`config.mk`:
```
export PLATFORM = asap7
export DESIGN_NAME = inst_encoder
export DESIGN_NICKNAME = d
export VERILOG_FILES = /design/src/rtl/inst_encoder.sv
export SDC_FILE = /design/constraint.sdc
export NUM_CORES = 1
export LEC_CHECK = 0
export BUFFER_PORTS_ARGS = -buffer_cell BUFx4_ASAP7_75t_R
export CORE_MARGIN = 3
export CORE_UTILIZATION = 54
export CORNER = WC
export DETAILED_ROUTE_END_ITERATION = 10
export PLACE_DENSITY = 0.83
export SLEW_MARGIN = 30
export SYNTH_ARGS = -nofsm -noshare
export SYNTH_HDL_FRONTEND = slang
export SYNTH_SLANG_ARGS = --single-unit
```
`constraint.sdc`:
```
# times in ps, capacitances in fF
create_clock -name clk_i -period 535 [get_ports clk_i]
set_clock_uncertainty 10 [all_clocks]
set_input_delay 53.5 -clock clk_i [delete_from_list [all_inputs] [get_ports clk_i]]
set_output_delay 53.5 -clock clk_i [all_outputs]
set_load 5 [all_outputs]
```
`src/rtl/inst_encoder.sv`:
```
// rtl/inst_encoder.sv - symbolic RV32 instruction encoder and instruction-memory loader
// Two-stage pipeline: E holds the freshly encoded word, W drives the memory write port.
module inst_encoder #(
  parameter logic [31:0] BASE_ADDR = 32'h0,
  parameter int          DEPTH     = 256,
  localparam int         CW        = $clog2(DEPTH) + 1
) (
  input  logic          clk_i,
  input  logic          rst_i,
  input  logic          req_valid_i,
  output logic          req_ready_o,
  input  logic [2:0]    kind_i,
  input  logic [6:0]    funct7_i,
  input  logic [2:0]    funct3_i,
  input  logic [4:0]    rd_i,
  input  logic [4:0]    rs1_i,
  input  logic [4:0]    rs2_i,
  input  logic [12:0]   imm_i,
  input  logic          clear_i,
  output logic          imem_we_o,
  output logic [31:0]   imem_addr_o,
  output logic [31:0]   imem_data_o,
  input  logic          imem_ready_i,
  output logic [CW-1:0] count_o,
  output logic          full_o,
  output logic          err_o
);

  localparam logic [CW:0] DEPTH_W = (CW+1)'(DEPTH);

  localparam logic [6:0] OP_R    = 7'b0110011;
  localparam logic [6:0] OP_LW   = 7'b0000011;
  localparam logic [6:0] OP_SW   = 7'b0100011;
  localparam logic [6:0] OP_BEQ  = 7'b1100011;
  localparam logic [6:0] OP_ADDI = 7'b0010011;

  logic          e_valid_q, e_valid_d;
  logic [31:0]   e_data_q,  e_data_d;
  logic          w_valid_q, w_valid_d;
  logic [31:0]   w_data_q,  w_data_d;
  logic [CW-1:0] count_q,   count_d;
  logic          err_q,     err_d;

  logic [31:0]   enc_word;
  logic          req_bad;
  logic          e_move;
  logic          w_done;
  logic          accept;
  logic          accept_ok;
  logic [CW:0]   inflight;
  logic          full;

  // Each kind only places the fields it owns; anything else stays zero.
  always_comb begin
    enc_word = 32'h0;
    req_bad  = 1'b0;
    case (kind_i)
      3'd0: enc_word = {funct7_i, rs2_i, rs1_i, funct3_i, rd_i, OP_R};
      3'd1: enc_word = {imm_i[11:0], rs1_i, 3'b010, rd_i, OP_LW};
      3'd2: enc_word = {imm_i[11:5], rs2_i, rs1_i, 3'b010, imm_i[4:0], OP_SW};
      3'd3: begin
        enc_word = {imm_i[12], imm_i[10:5], rs2_i, rs1_i, 3'b000,
                    imm_i[4:1], imm_i[11], OP_BEQ};
        req_bad  = imm_i[0];
      end
      3'd4: enc_word = {imm_i[11:0], rs1_i, 3'b000, rd_i, OP_ADDI};
      default: req_bad = 1'b1;
    endcase
  end

  assign e_move   = e_valid_q && (!w_valid_q || imem_ready_i);
  assign w_done   = w_valid_q && imem_ready_i;
  assign inflight = {1'b0, count_q} + {{CW{1'b0}}, e_valid_q} + {{CW{1'b0}}, w_valid_q};
  assign full     = (inflight == DEPTH_W);

  assign req_ready_o = !clear_i && !full && (!e_valid_q || e_move);
  assign accept      = req_valid_i && req_ready_o;
  assign accept_ok   = accept && !req_bad;

  always_comb begin
    e_valid_d = e_valid_q;
    e_data_d  = e_data_q;
    w_valid_d = w_valid_q;
    w_data_d  = w_data_q;
    count_d   = count_q;
    err_d     = err_q;
    if (clear_i) begin
      e_valid_d = 1'b0;
      w_valid_d = 1'b0;
      count_d   = '0;
      err_d     = 1'b0;
    end else begin
      if (accept && req_bad) begin
        err_d = 1'b1;
      end
      // E refills only when it is empty or handing its word to W this cycle.
      if (e_move || !e_valid_q) begin
        e_valid_d = accept_ok;
        if (accept_ok) begin
          e_data_d = enc_word;
        end
      end
      if (e_move) begin
        w_valid_d = 1'b1;
        w_data_d  = e_data_q;
      end else if (w_done) begin
        w_valid_d = 1'b0;
      end
      if (w_done) begin
        count_d = count_q + CW'(1);
      end
    end
  end

  always_ff @(posedge clk_i or negedge rst_i) begin
    if (!rst_i) begin
      e_valid_q <= 1'b0;
      e_data_q  <= 32'h0;
      w_valid_q <= 1'b0;
      w_data_q  <= 32'h0;
      count_q   <= '0;
      err_q     <= 1'b0;
    end else begin
      e_valid_q <= e_valid_d;
      e_data_q  <= e_data_d;
      w_valid_q <= w_valid_d;
      w_data_q  <= w_data_d;
      count_q   <= count_d;
      err_q     <= err_d;
    end
  end

  // The word in W always carries index count_q, since writes retire in order.
  assign imem_we_o   = w_valid_q;
  assign imem_data_o = w_data_q;
  assign imem_addr_o = BASE_ADDR + {{(30-CW){1'b0}}, count_q, 2'b00};
  assign count_o     = count_q;
  assign full_o      = full;
  assign err_o       = err_q;

endmodule
```
==> results.rst, run 1 <==
.. list-table::
   :header-rows: 1

   * - Metric
     - Value
   * - Switching power
     - roughly 0.00013 W
   * - Cell taking the most area after synthesis
     - DFFASRHQNx1_ASAP7_75t_R
   * - Power per cell area
     - 4831 nW/um2
   * - Post-Synthesis Mean Instance Area
     - approximately 0.14 um2
   * - Via count of the first global-routing pass
     - about 3900
   * - Most frequent cell after synthesis
     - DFFASRHQNx1_ASAP7_75t_R
   * - Worst Max-Slew Pin Slew
     - roughly 150 ps
   * - Cells along the critical path
     - OR4x1 -> OR5x1 -> OAI21x1 -> NAND2x1 -> AND3x1 -> BUFx6f
   * - Via density
     - 6.188
   * - Part of the total power dissipated in combinational logic
     - a little under two fifths
   * - Ys async rst share
     - 100.0%
   * - Initial DRC Count
     - 68
   * - Synth-to-layout area growth
     - 31.42%
   * - TritonCTS clock tree
     - done
   * - Fin crit share
     - ~97%
   * - Cell area after layout
     - between 70 and 80 um2
   * - Switching share of power
     - between 30% and 40%
   * - Max Used Layer
     - M5
   * - Total internal power
     - around 0.00023 W
   * - Final Wtd Congestion
     - between 0.5 and 0.6
   * - Start point of the critical path
     - count_o[6]
   * - Stage delay of the slowest cell on the critical path
     - ~110 ps
   * - Die area
     - 261.6 um2
   * - Final setup violating endpoints
     - 0
   * - Starting Density
     - roughly 57%
   * - Post-layout net count
     - between 600 and 700
   * - CTS max path bufs
     - 2
   * - Total number of H-tree levels
     - 3
   * - Final ANT Viol Nets
     - 0
   * - Fin. Hold Viols
     - 0
   * - Average routed wire per standard cell
     - just over 2 um
   * - Leading cell types by total area after synthesis
     - DFFASRHQNx1_ASAP7_75t_R (47%), NAND2x1_ASAP7_75t_R (7.0%), BUFx2_ASAP7_75t_R (6.4%)
   * - Endpoint of the most critical register-to-register path
     - e_data_q[29]
   * - Wire length of the first global-routing pass
     - 2.100 mm
   * - Placed standard-cell area
     - around 69 um2
   * - Sum of buffers and inverters on the critical path
     - 1
   * - Die extent in x
     - about 16 um
   * - Post-route insts no fill
     - 669
   * - Worst reg2reg startpoint
     - imem_we_o
   * - Crit-path max FO
     - 2
   * - Fraction of layout cells with a size suffix above 1
     - around two fifths
   * - Clock sink count
     - 70
   * - Number of top-level design ports
     - 123
   * - Clk Latency, worst-skew pair
     - between 90 and 100 ps
   * - Worst path required time
     - 472 ps
   * - Most used flip-flop cell after synthesis
     - DFFASRHQNx1_ASAP7_75t_R
   * - Clock root buffer
     - BUFx2_ASAP7_75t_R
   * - Post-synthesis sequential area ratio
     - a little under half
   * - FF+latch count, synth
     - 70
   * - M3 wire len
     - around 630 um
   * - Crit end category
     - output port
   * - Detailed-router iteration count before antenna repair
     - 4
   * - Placed insts
     - roughly 600
   * - Floorplan die height
     - approximately 16 um
   * - Worst hold path class
     - input port to register
   * - Via total after detailed routing
     - approximately 4100
   * - Setup slack of the worst register-to-register path
     - between 20 and 30 ps
   * - Pin count of the biggest net entering global routing
     - 28
   * - Slew Limit Fails
     - 0
   * - Std-Cell Rows
     - 36
   * - Number of buffer cells added on primary ports
     - 97
   * - Power share of the sequential group
     - a little over two fifths
   * - Leak
     - 791.4 nW
   * - Run status
     - completed
   * - Dpl hpwl
     - between 1 and 1.5 mm
   * - Diode insertion count for antenna repair
     - 0
   * - Core area
     - slightly below 100 um2
   * - Post-synthesis cell type count
     - 31
   * - Category of the most critical setup path
     - register to output port
   * - Post-synthesis cell area
     - around 56 um2
   * - Max-cap violation count
     - 0
   * - Fraction of post-synthesis cell area in the top cell type by area
     - 47.46%
   * - Endpoint of the worst setup timing path
     - req_ready_o
   * - Maximum operating frequency
     - 1917 MHz
   * - Clock slew seen by the registers of the worst setup and hold paths
     - approximately 57 ps
   * - Relative slew slack
     - 53.46%
   * - Leading post-synthesis cells by instance count
     - DFFASRHQNx1_ASAP7_75t_R (70), INVx1_ASAP7_75t_R (66), BUFx2_ASAP7_75t_R (49)
   * - Largest vdd supply drop
     - between 2000 and 2500 uV
   * - Clock power frac
     - 20.9%
   * - Global routing usage summed across all routing layers
     - 6.277%
   * - R2r worst-path depth
     - 7
   * - M2 wire length
     - roughly 390 um
   * - M4 wire length
     - between 200 and 250 um
   * - Gate family responsible for the most delay along the worst path
     - simple AND/OR/NAND/NOR gates
   * - Number of remaining DRC errors
     - 0
   * - Total global routing overflow
     - 0
   * - Clock buffers created by TritonCTS
     - 9
   * - Worst hold path stage count
     - 4
   * - RSZ-0062 raised after global routing
     - true
   * - Yosys warning count
     - 1
   * - Instance count of the mapped netlist
     - approximately 400
   * - Arrival time worst endpoint
     - between 400 and 500 ps
   * - Count of cell instances traversed by the critical path
     - 6
   * - Critical Path Slowest Stage Cell
     - DFFASRHQNx1_ASAP7_75t_R
   * - Crit start category
     - register
   * - Minimum period implied by the final worst setup slack
     - 521.6 ps
   * - Sum of routed wire length over all layers
     - 1.367 mm
==> final cells by class <==
class                   count  area [um2]
flip-flops and latches     70       26.54
fillers                   528       24.67
multi-input cells         194       21.30
repair buffers            156       15.03
tie cells                  95       4.155
inverters                  66       2.887
well taps                  72       2.100
clock buffers              12       1.137
clock inverters             4      0.3353
==> cell usage in the layout, fill, tap and decap left out, types with 2 or more instances in the layout <==
cell	n
TIELOx1_ASAP7_75t_R	25
OR4x1_ASAP7_75t_R	2
DFFASRHQNx1_ASAP7_75t_R	70
AND2x2_ASAP7_75t_R	5
BUFx3_ASAP7_75t_R	5
OA211x2_ASAP7_75t_R	10
INVx3_ASAP7_75t_R	2
BUFx2_ASAP7_75t_R	59
OR5x1_ASAP7_75t_R	2
OAI21x1_ASAP7_75t_R	3
AOI22x1_ASAP7_75t_R	19
BUFx4_ASAP7_75t_R	96
AO22x1_ASAP7_75t_R	8
NOR2x1_ASAP7_75t_R	4
XNOR2x2_ASAP7_75t_R	3
OR3x1_ASAP7_75t_R	4
OA21x2_ASAP7_75t_R	34
OR2x2_ASAP7_75t_R	6
AND3x1_ASAP7_75t_R	20
BUFx16f_ASAP7_75t_R	2
AOI221x1_ASAP7_75t_R	10
AO21x1_ASAP7_75t_R	6
AO32x1_ASAP7_75t_R	3
TIEHIx1_ASAP7_75t_R	70
BUFx10_ASAP7_75t_R	2
AND4x1_ASAP7_75t_R	3
AO22x2_ASAP7_75t_R	2
NAND2x1_ASAP7_75t_R	45
INVx1_ASAP7_75t_R	66
BUFx6f_ASAP7_75t_R	4
==> logic make-up after synthesis <==
| kind of cell | synth area share [%] |
|---|---|
| xor+xnor | 1.173 |
| compound gates | 21.98 |
| buf+inv | 14.32 |
| simple gates | 14.92 |
| other cells | 0.1565 |
| flops | 47.46 |
==> tightest hold or removal path, cell delays in order <==
cell                  delay (ps)
BUFx4_ASAP7_75t_R             34
AOI221x1_ASAP7_75t_R          18
BUFx2_ASAP7_75t_R             27
AOI22x1_ASAP7_75t_R           13
==> per-stage QoR <==
| step | hold slack (ps) | util (%) | total power [W] | setup WS (ps) | setup TNS (ps) |
|---|---|---|---|---|---|
| finish | 4.922 | 74.87 | 0.0003550 | 13.43 | 0 |
| global route | 1.847 | 74.87 | 0.0003687 | -8.097 | -14.33 |
| CTS | 4.600 | 74.60 | 0.0003570 | 5.021 | 0 |
| detailed placement | 63.70 | 69.92 | 0.0002823 | 42.55 | 0 |
| global placement | 69.95 | 69.27 | 0.0002794 | 53.94 | 0 |
| floorplan | 15.25 | - | 0.0002393 | 77.87 | 0 |
==> power by group through the flow <==
stage                     Clock (W)  Combinational [W]  Sequential (W)
after floorplan                   0          0.0000885        0.000151
after global placement            0           0.000127        0.000153
after CTS                 0.0000746           0.000133        0.000149
final                     0.0000743           0.000131        0.000149
after detailed placement          0           0.000129        0.000153
after global routing      0.0000789           0.000139        0.000151
==> how the worst min path moves through the flow <==
stage,startpoint,end,slack (ps)
after global routing,funct7_i[4],e_data_q[29],2
final,funct7_i[3],e_data_q[28],5
after floorplan,rst_i,count_o[0],15
after detailed placement,rst_i,imem_data_o[29],64
after CTS,rst_i,imem_data_o[27],5
after global placement,clear_i,count_o[6],70
==> sequential cells by signal (all words and copies together) (netlist names) <==
register,flops
e_data_q,29
count_o,9
e_valid_q,1
err_o,1
imem_data_o,29
imem_we_o,1
==> metal layers <==
| layer | vias to the layer above | track usage, % |
|---|---|---|
| M1 | 1560 | - |
| M2 | 2196 | 11.11 |
| M3 | 298 | 11.82 |
| M4 | 86 | 4.772 |
| M5 | 0 | 3.416 |
| M6 | 0 | 0 |
| M7 | - | 0 |
==> what timing repair did <==
item                       4_1_cts  5_1_grt
setup buffers                   10        1
pin swaps                        4        5
hold buffers                    32        1
gates resized for setup          2        6
hold endpoints to repair        39        4
setup endpoints to repair        1       11
Power figures use the tool's default switching activity.
==> inputs of run 2 (changes only) <==
--- a/config.mk
+++ b/config.mk
@@ -7,10 +7,11 @@
 export LEC_CHECK = 0
 export BUFFER_PORTS_ARGS = -buffer_cell BUFx4_ASAP7_75t_R
 export CORE_MARGIN = 3
-export CORE_UTILIZATION = 54
+export CORE_UTILIZATION = 55
 export CORNER = WC
 export DETAILED_ROUTE_END_ITERATION = 10
-export PLACE_DENSITY = 0.83
+export GPL_TIMING_DRIVEN = 0
+export PLACE_DENSITY = 0.84
 export SLEW_MARGIN = 30
 export SYNTH_ARGS = -nofsm -noshare
 export SYNTH_HDL_FRONTEND = slang
==> constraint.sdc (replaced) <==
# times in ps, capacitances in fF
create_clock -name clk_i -period 656 [get_ports clk_i]
set_clock_uncertainty 10 [all_clocks]
set_input_delay 65.6 -clock clk_i [delete_from_list [all_inputs] [get_ports clk_i]]
set_output_delay 65.6 -clock clk_i [all_outputs]
set_load 5 [all_outputs]
==> run 2 against run 1 <==
Compared with the run above:
- core utilization rose by 2.6 points
- global-route usage rose by 0.17 points
- sequential power is 18% lower
- non-clock buffer count up 29
- critical path depth grew 1
- clock-buffer cell count fell by 2
- sequential share of layout area decreased by 1.0 points
- sequential cell count unchanged
- power shrank 18%
- cell area grew 3.0%
==> results.rst, run 2 (synthesis gave the netlist of run 1 again) <==
.. list-table::
   :header-rows: 1

   * - Metric
     - Value
   * - Top library cells by usage in the layout, fill and taps aside
     - BUFx4_ASAP7_75t_R (94), BUFx2_ASAP7_75t_R (84), DFFASRHQNx1_ASAP7_75t_R (70), TIEHIx1_ASAP7_75t_R (70), INVx1_ASAP7_75t_R (66)
   * - Start point of the critical path
     - count_o[5]
   * - Max-cap violation count
     - 0
   * - Global routing usage summed across all routing layers
     - 6.451%
   * - Endpoint of the worst setup timing path
     - req_ready_o
   * - Placed insts
     - between 600 and 700
   * - Initial DRC Count
     - 74
   * - Total global routing overflow
     - 0
   * - Crit end category
     - output port
   * - Die extent in x
     - roughly 16 um
   * - Power per cell area
     - 3828 nW/um2
   * - Total number of H-tree levels
     - 3
   * - Via total after detailed routing
     - 4270
   * - Setup slack of the worst register-to-register path
     - between 100 and 150 ps
   * - R2r worst-path depth
     - 9
   * - Pin count of the biggest net entering global routing
     - 24
   * - M2 wire length
     - 381 um
   * - Final ANT Viol Nets
     - 0
   * - Sum of routed wire length over all layers
     - 1.395 mm
   * - Diode insertion count for antenna repair
     - 0
   * - Core area
     - around 100 um2
   * - Largest vdd supply drop
     - 1736 uV
   * - Final Wtd Congestion
     - roughly 0.55
   * - Fin crit share
     - between 90% and 100%
   * - Post-layout net count
     - about 670
   * - Number of buffer cells added on primary ports
     - 94
   * - CTS max path bufs
     - 2
   * - Part of the total power dissipated in combinational logic
     - 38.1%
   * - Clock sink count
     - 70
   * - Via count of the first global-routing pass
     - 4085
   * - Crit-path max FO
     - 10
   * - Worst Max-Slew Pin Slew
     - around 140 ps
   * - Clock slew seen by the registers of the worst setup and hold paths
     - about 60 ps
   * - Switching power
     - roughly 0.00011 W
   * - Switching share of power
     - about 37%
   * - Commonest non-fill, non-tap cell in the layout
     - BUFx4_ASAP7_75t_R
   * - Endpoint of the most critical register-to-register path
     - e_data_q[26]
   * - Maximum operating frequency
     - 1598 MHz
   * - Worst-case hold slack
     - approximately 6.3 ps
   * - Dpl hpwl
     - between 1 and 1.5 mm
   * - Via density
     - approximately 6.1
   * - Synth-to-layout area growth
     - 35.31%
   * - Detailed-router iteration count before antenna repair
     - 4
   * - Clk Latency, worst-skew pair
     - between 90 and 100 ps
   * - Category of the most critical setup path
     - register to output port
   * - Fin. Hold Viols
     - 0
   * - Minimum period implied by the final worst setup slack
     - about 630 ps
   * - Slew Limit Fails
     - 0
   * - Wire length of the first global-routing pass
     - 2.150 mm
   * - Clock power frac
     - between 10% and 20%
   * - Number of top-level design ports
     - 123
   * - Std-Cell Rows
     - 36
   * - TritonCTS clock tree
     - done
   * - Cell area after layout
     - around 76 um2
   * - Clock root buffer
     - BUFx2_ASAP7_75t_R
   * - Fraction of layout cells with a size suffix above 1
     - 41.85%
   * - Die area
     - approximately 260 um2
   * - Run status
     - completed
   * - Average routed wire per standard cell
     - between 1.5 and 2 um
   * - Crit start category
     - register
   * - Placed standard-cell area
     - roughly 72 um2
   * - Total internal power
     - 0.0001810 W
   * - Core occupancy in the finished layout
     - 77.49%
   * - Leak
     - between 800 and 900 nW
   * - CTS resizes
     - 0
   * - Fin Setup TNS
     - 0 ps
   * - Worst hold path class
     - input port to register
   * - Power share of the sequential group
     - 42.1%
   * - Starting Density
     - a little under three fifths
   * - Clock buffers created by TritonCTS
     - 9
   * - M3 wire len
     - about 650 um
   * - Post-route insts no fill
     - about 700
   * - Floorplan die height
     - 16.08 um
   * - M4 wire length
     - about 240 um
   * - Number of remaining DRC errors
     - 0
   * - Worst reg2reg startpoint
     - imem_we_o
   * - Arrival time worst endpoint
     - 550 ps
   * - Final setup violating endpoints
     - 0
   * - Relative slew slack
     - between 50% and 60%
   * - RSZ-0062 raised after global routing
     - false
   * - Worst path required time
     - roughly 580 ps
## run 2: cell count changes in the layout (fill, tap and decap cells not counted), sizes merged
cell,delta
BUF,+27
INV,+2
## run 2: worst min path at each step
stage,start,to,slack [ps],depth (start not counted)
finish,imem_ready_i,imem_we_o,6,3
floorplan,rst_i,count_o[0],27,0
global placement,e_data_q[1],e_data_q[1],75,1
global route,rs1_i[0],e_data_q[15],0.5,3
CTS,imm_i[1],e_data_q[8],0.4,3
detailed placement,rst_i,imem_data_o[25],71,1
## run 2: layout make-up
type	count	area, um2
plain buffers	62	5.118
clock buffers	10	0.8311
clock inverters	6	0.5540
fillers	524	21.97
inverters	66	2.887
multi-input cells	194	21.29
flip-flops and latches	70	26.54
well taps	72	2.100
tie cells	95	4.155
repair buffers	123	12.19
## run 2: power groups by stage
stage | clock network, W | logic [W] | registers, W
after detailed placement | 0 | 0.000109 | 0.000125
after CTS | 0.0000573 | 0.000111 | 0.000122
after global routing | 0.0000608 | 0.000116 | 0.000123
after floorplan | 0 | 0.0000722 | 0.000123
after global placement | 0 | 0.000107 | 0.000124
final | 0.0000576 | 0.000110 | 0.000122
## run 2: critical path: stages (launching register included)
cell and delay [ps]:
DFFASRHQNx1_ASAP7_75t_R 130, OR4x1_ASAP7_75t_R 67, OR5x1_ASAP7_75t_R 82, OAI21x1_ASAP7_75t_R 29, NAND2x1_ASAP7_75t_R 30, BUFx6f_ASAP7_75t_R 38
AND3x1_ASAP7_75t_R 27, BUFx4_ASAP7_75t_R 47
## run 2: repair_timing
item	4_1_cts	5_1_grt
setup buffers	0	3
hold endpoints to repair	27	1
setup endpoints to repair	0	1
hold buffers	22	1
## run 2: routing by layer
metal | part of all wire, % | track usage, % | up-vias
M2 | 27 | 10.56 | 2232
M3 | 47 | 12.53 | 322
M1 | - | - | 1618
M4 | 17 | 5.155 | 98
M6 | 0 | 0 | 0
M5 | 8.9 | 3.626 | 0
M7 | 0 | 0 | -
## run 2: through the flow
step | worst slack (ps) | power [W]
after floorplan | 188.5 | 0.0001953
after global placement | 144.7 | 0.0002313
after detailed placement | 140.0 | 0.0002338
after CTS | 19.32 | 0.0002905
after global routing | 5.412 | 0.0002998
final | 30.30 | 0.0002896
==> inputs of run 3 (changes only) <==
==> constraint.sdc (replaced) <==
# times in ps, capacitances in fF
create_clock -name clk_i -period 656 [get_ports clk_i]
set_clock_uncertainty 10 [all_clocks]
set_input_delay 98.4 -clock clk_i [delete_from_list [all_inputs] [get_ports clk_i]]
set_output_delay 98.4 -clock clk_i [all_outputs]
set_load 5 [all_outputs]
==> run 3 against run 2 <==
Compared with the run above:
- via count is 2.3% lower
- first-iteration DRC count shrank 23%
- sequential power about the same
- routed wire length shrank 1.0%
- power is 0.71% lower
- cell area shrank 1.8%
- core utilization shrank 1.4 points
- worst setup slack lost 9.7 ps
- sequential share of layout area grew 0.63 points
- critical path depth up 1
- combinational power hardly changed
==> results.rst, run 3 (synthesis gave the netlist of run 1 again) <==
.. list-table::
   :header-rows: 1

   * - Metric
     - Value
   * - Maximum operating frequency
     - 1574 MHz
   * - Post-layout net count
     - approximately 650
   * - Clock sink count
     - 70
   * - Slew Limit Fails
     - 0
   * - Crit path setup slack, layout
     - ~21 ps
   * - Number of remaining DRC errors
     - 0
   * - Top library cells by usage in the layout, fill and taps aside
     - BUFx4_ASAP7_75t_R (94), DFFASRHQNx1_ASAP7_75t_R (70), TIEHIx1_ASAP7_75t_R (70)
   * - Detailed-router iteration count before antenna repair
     - 4
   * - Die extent in x
     - approximately 16 um
   * - Commonest non-fill, non-tap cell in the layout
     - BUFx4_ASAP7_75t_R
   * - Total global routing overflow
     - 0
   * - Number of top-level design ports
     - between 100 and 150
   * - Max-cap violation count
     - 0
   * - Via density
     - ~6
   * - Dpl hpwl
     - 1.159 mm
   * - Worst hold path class
     - input port to async pin
   * - Global routing usage summed across all routing layers
     - 6.404%
   * - Die area
     - between 200 and 300 um2
   * - Critical Path Slowest Stage Cell
     - DFFASRHQNx1_ASAP7_75t_R
   * - Clock buffers created by TritonCTS
     - 9
   * - Initial DRC Count
     - 57
   * - RSZ-0062 raised after global routing
     - false
   * - Starting Density
     - a little under three fifths
   * - Via total after detailed routing
     - 4171
   * - Sum of routed wire length over all layers
     - 1.381 mm
   * - Wire length of the first global-routing pass
     - around 2.1 mm
   * - Total number of H-tree levels
     - 3
   * - Category of the most critical setup path
     - register to output port
   * - Stage delay of the slowest cell on the critical path
     - about 110 ps
   * - Pin count of the biggest net entering global routing
     - 24
   * - M4 wire length
     - 238 um
   * - Cells along the critical path
     - BUFx6f -> AND2x2 -> OR5x1 -> OAI21x1 -> NAND2x1 -> BUFx6f -> AND3x1 -> BUFx4
   * - Clk Latency, worst-skew pair
     - 98 ps
   * - Global routing M4 resource utilization
     - 5.095%
   * - Most common cell on crit path
     - BUFx6f_ASAP7_75t_R
   * - Sum of buffers and inverters on the critical path
     - 3
   * - Std-Cell Rows
     - 36
   * - Average routed wire per standard cell
     - 2.034 um
   * - Core area
     - between 90 and 100 um2
   * - Leak
     - approximately 840 nW
   * - Synth-to-layout area growth
     - 32.93%
   * - Diode insertion count for antenna repair
     - 0
   * - Final Wtd Congestion
     - between 0.5 and 0.6
   * - Final ANT Viol Nets
     - 0
   * - Via count of the first global-routing pass
     - between 4000 and 5000
   * - GRT busiest layer
     - M3
   * - Largest vdd supply drop
     - roughly 1700 uV
   * - M3 wire len
     - between 600 and 700 um
   * - Relative slew slack
     - 57.46%
   * - Clock root buffer
     - BUFx2_ASAP7_75t_R
   * - Crit end category
     - output port
   * - Fin crit share
     - between 90% and 100%
   * - Crit-path max FO
     - 10
   * - M2 Resource Use GR
     - 10.52%
   * - Gate family responsible for the most delay along the worst path
     - simple AND/OR/NAND/NOR gates
   * - CTS max path bufs
     - 2
   * - Minimum setup slack after placement
     - approximately 110 ps
   * - Final setup violating endpoints
     - 0
   * - Run status
     - completed
   * - Worst path required time
     - between 500 and 600 ps
   * - Worst Max-Slew Pin Slew
     - about 140 ps
   * - Fin Setup TNS
     - 0 ps
   * - Clock slew seen by the registers of the worst setup and hold paths
     - 63 ps
   * - Minimum period implied by the final worst setup slack
     - around 640 ps
   * - Crit start category
     - register
   * - M3 track utilization from global routing
     - between 10% and 20%
   * - Power per cell area
     - 3868 nW/um2
   * - TritonCTS clock tree
     - done
   * - Setup slack of the worst register-to-register path
     - roughly 180 ps
   * - Fin. Hold Viols
     - 0
   * - Arrival time worst endpoint
     - about 530 ps
   * - M2 wire length
     - ~370 um
   * - Fraction of layout cells with a size suffix above 1
     - between 40 and 50%
   * - Floorplan die height
     - ~16 um
   * - Number of buffer cells added on primary ports
     - 94
[run 3: layout make-up]
| type | count | area [um2] |
|---|---|---|
| multi-input combinational | 194 | 21.29 |
| tap | 72 | 2.100 |
| clock inverter | 6 | 0.5540 |
| clock buffer | 10 | 0.8311 |
| inverter | 66 | 2.887 |
| buffer | 62 | 5.176 |
| sequential | 70 | 26.54 |
| timing repair buffer | 104 | 10.80 |
| fill | 540 | 23.30 |
| tie | 95 | 4.155 |
[run 3: final timing paths]
path / end / depth (start not counted) / from
max: req_ready_o / 8 / imem_we_o
min: imem_data_o[25] / 2 / rst_i
max reg2reg: e_data_q[29] / 8 / imem_we_o
min reg2reg: e_data_q[25] / 1 / e_data_q[25]
max in group asynchronous: imem_data_o[18] / 5 / rst_i
min in group clk_i: count_o[6] / 3 / clear_i
[run 3: timing repair]
| action | CTS | global route |
|---|---|---|
| resized for setup | 0 | 1 |
| hold endpoints to repair | 18 | 0 |
| pin swaps | 0 | 1 |
| setup buffers | 4 | 1 |
| endpoints found under the setup margin | 1 | 1 |
| hold buffers | 2 | 0 |
[run 3: per-stage QoR]
step           instance area [um2]  hold slack (ps)  std cells   power, W  utilization [%]
6_report                     74.33            6.434        679  0.0002875            76.13
5_1_grt                      74.33            1.860        679  0.0002982            76.13
4_1_cts                      74.20            5.456        678  0.0002890            76.00
3_5_place_dp                 72.38            76.66        656  0.0002338            74.13
3_3_place_gp                 71.68            74.95        653  0.0002313            73.42
2_1_floorplan                59.98            60.15        487  0.0001953                -
[run 3: where the power goes]
group	total (W)	switching, W	internal [W]
registers	0.000122	0.0000104	0.000111
clock network	0.0000571	0.0000380	0.0000191
logic	0.000109	0.0000585	0.0000495
[run 3: layer usage]
layer,part of all wire (%),vias up
M1,-,1580
M2,27,2187
M3,45,310
M4,17,94
M5,10,0
M6,0,0
M7,0,-
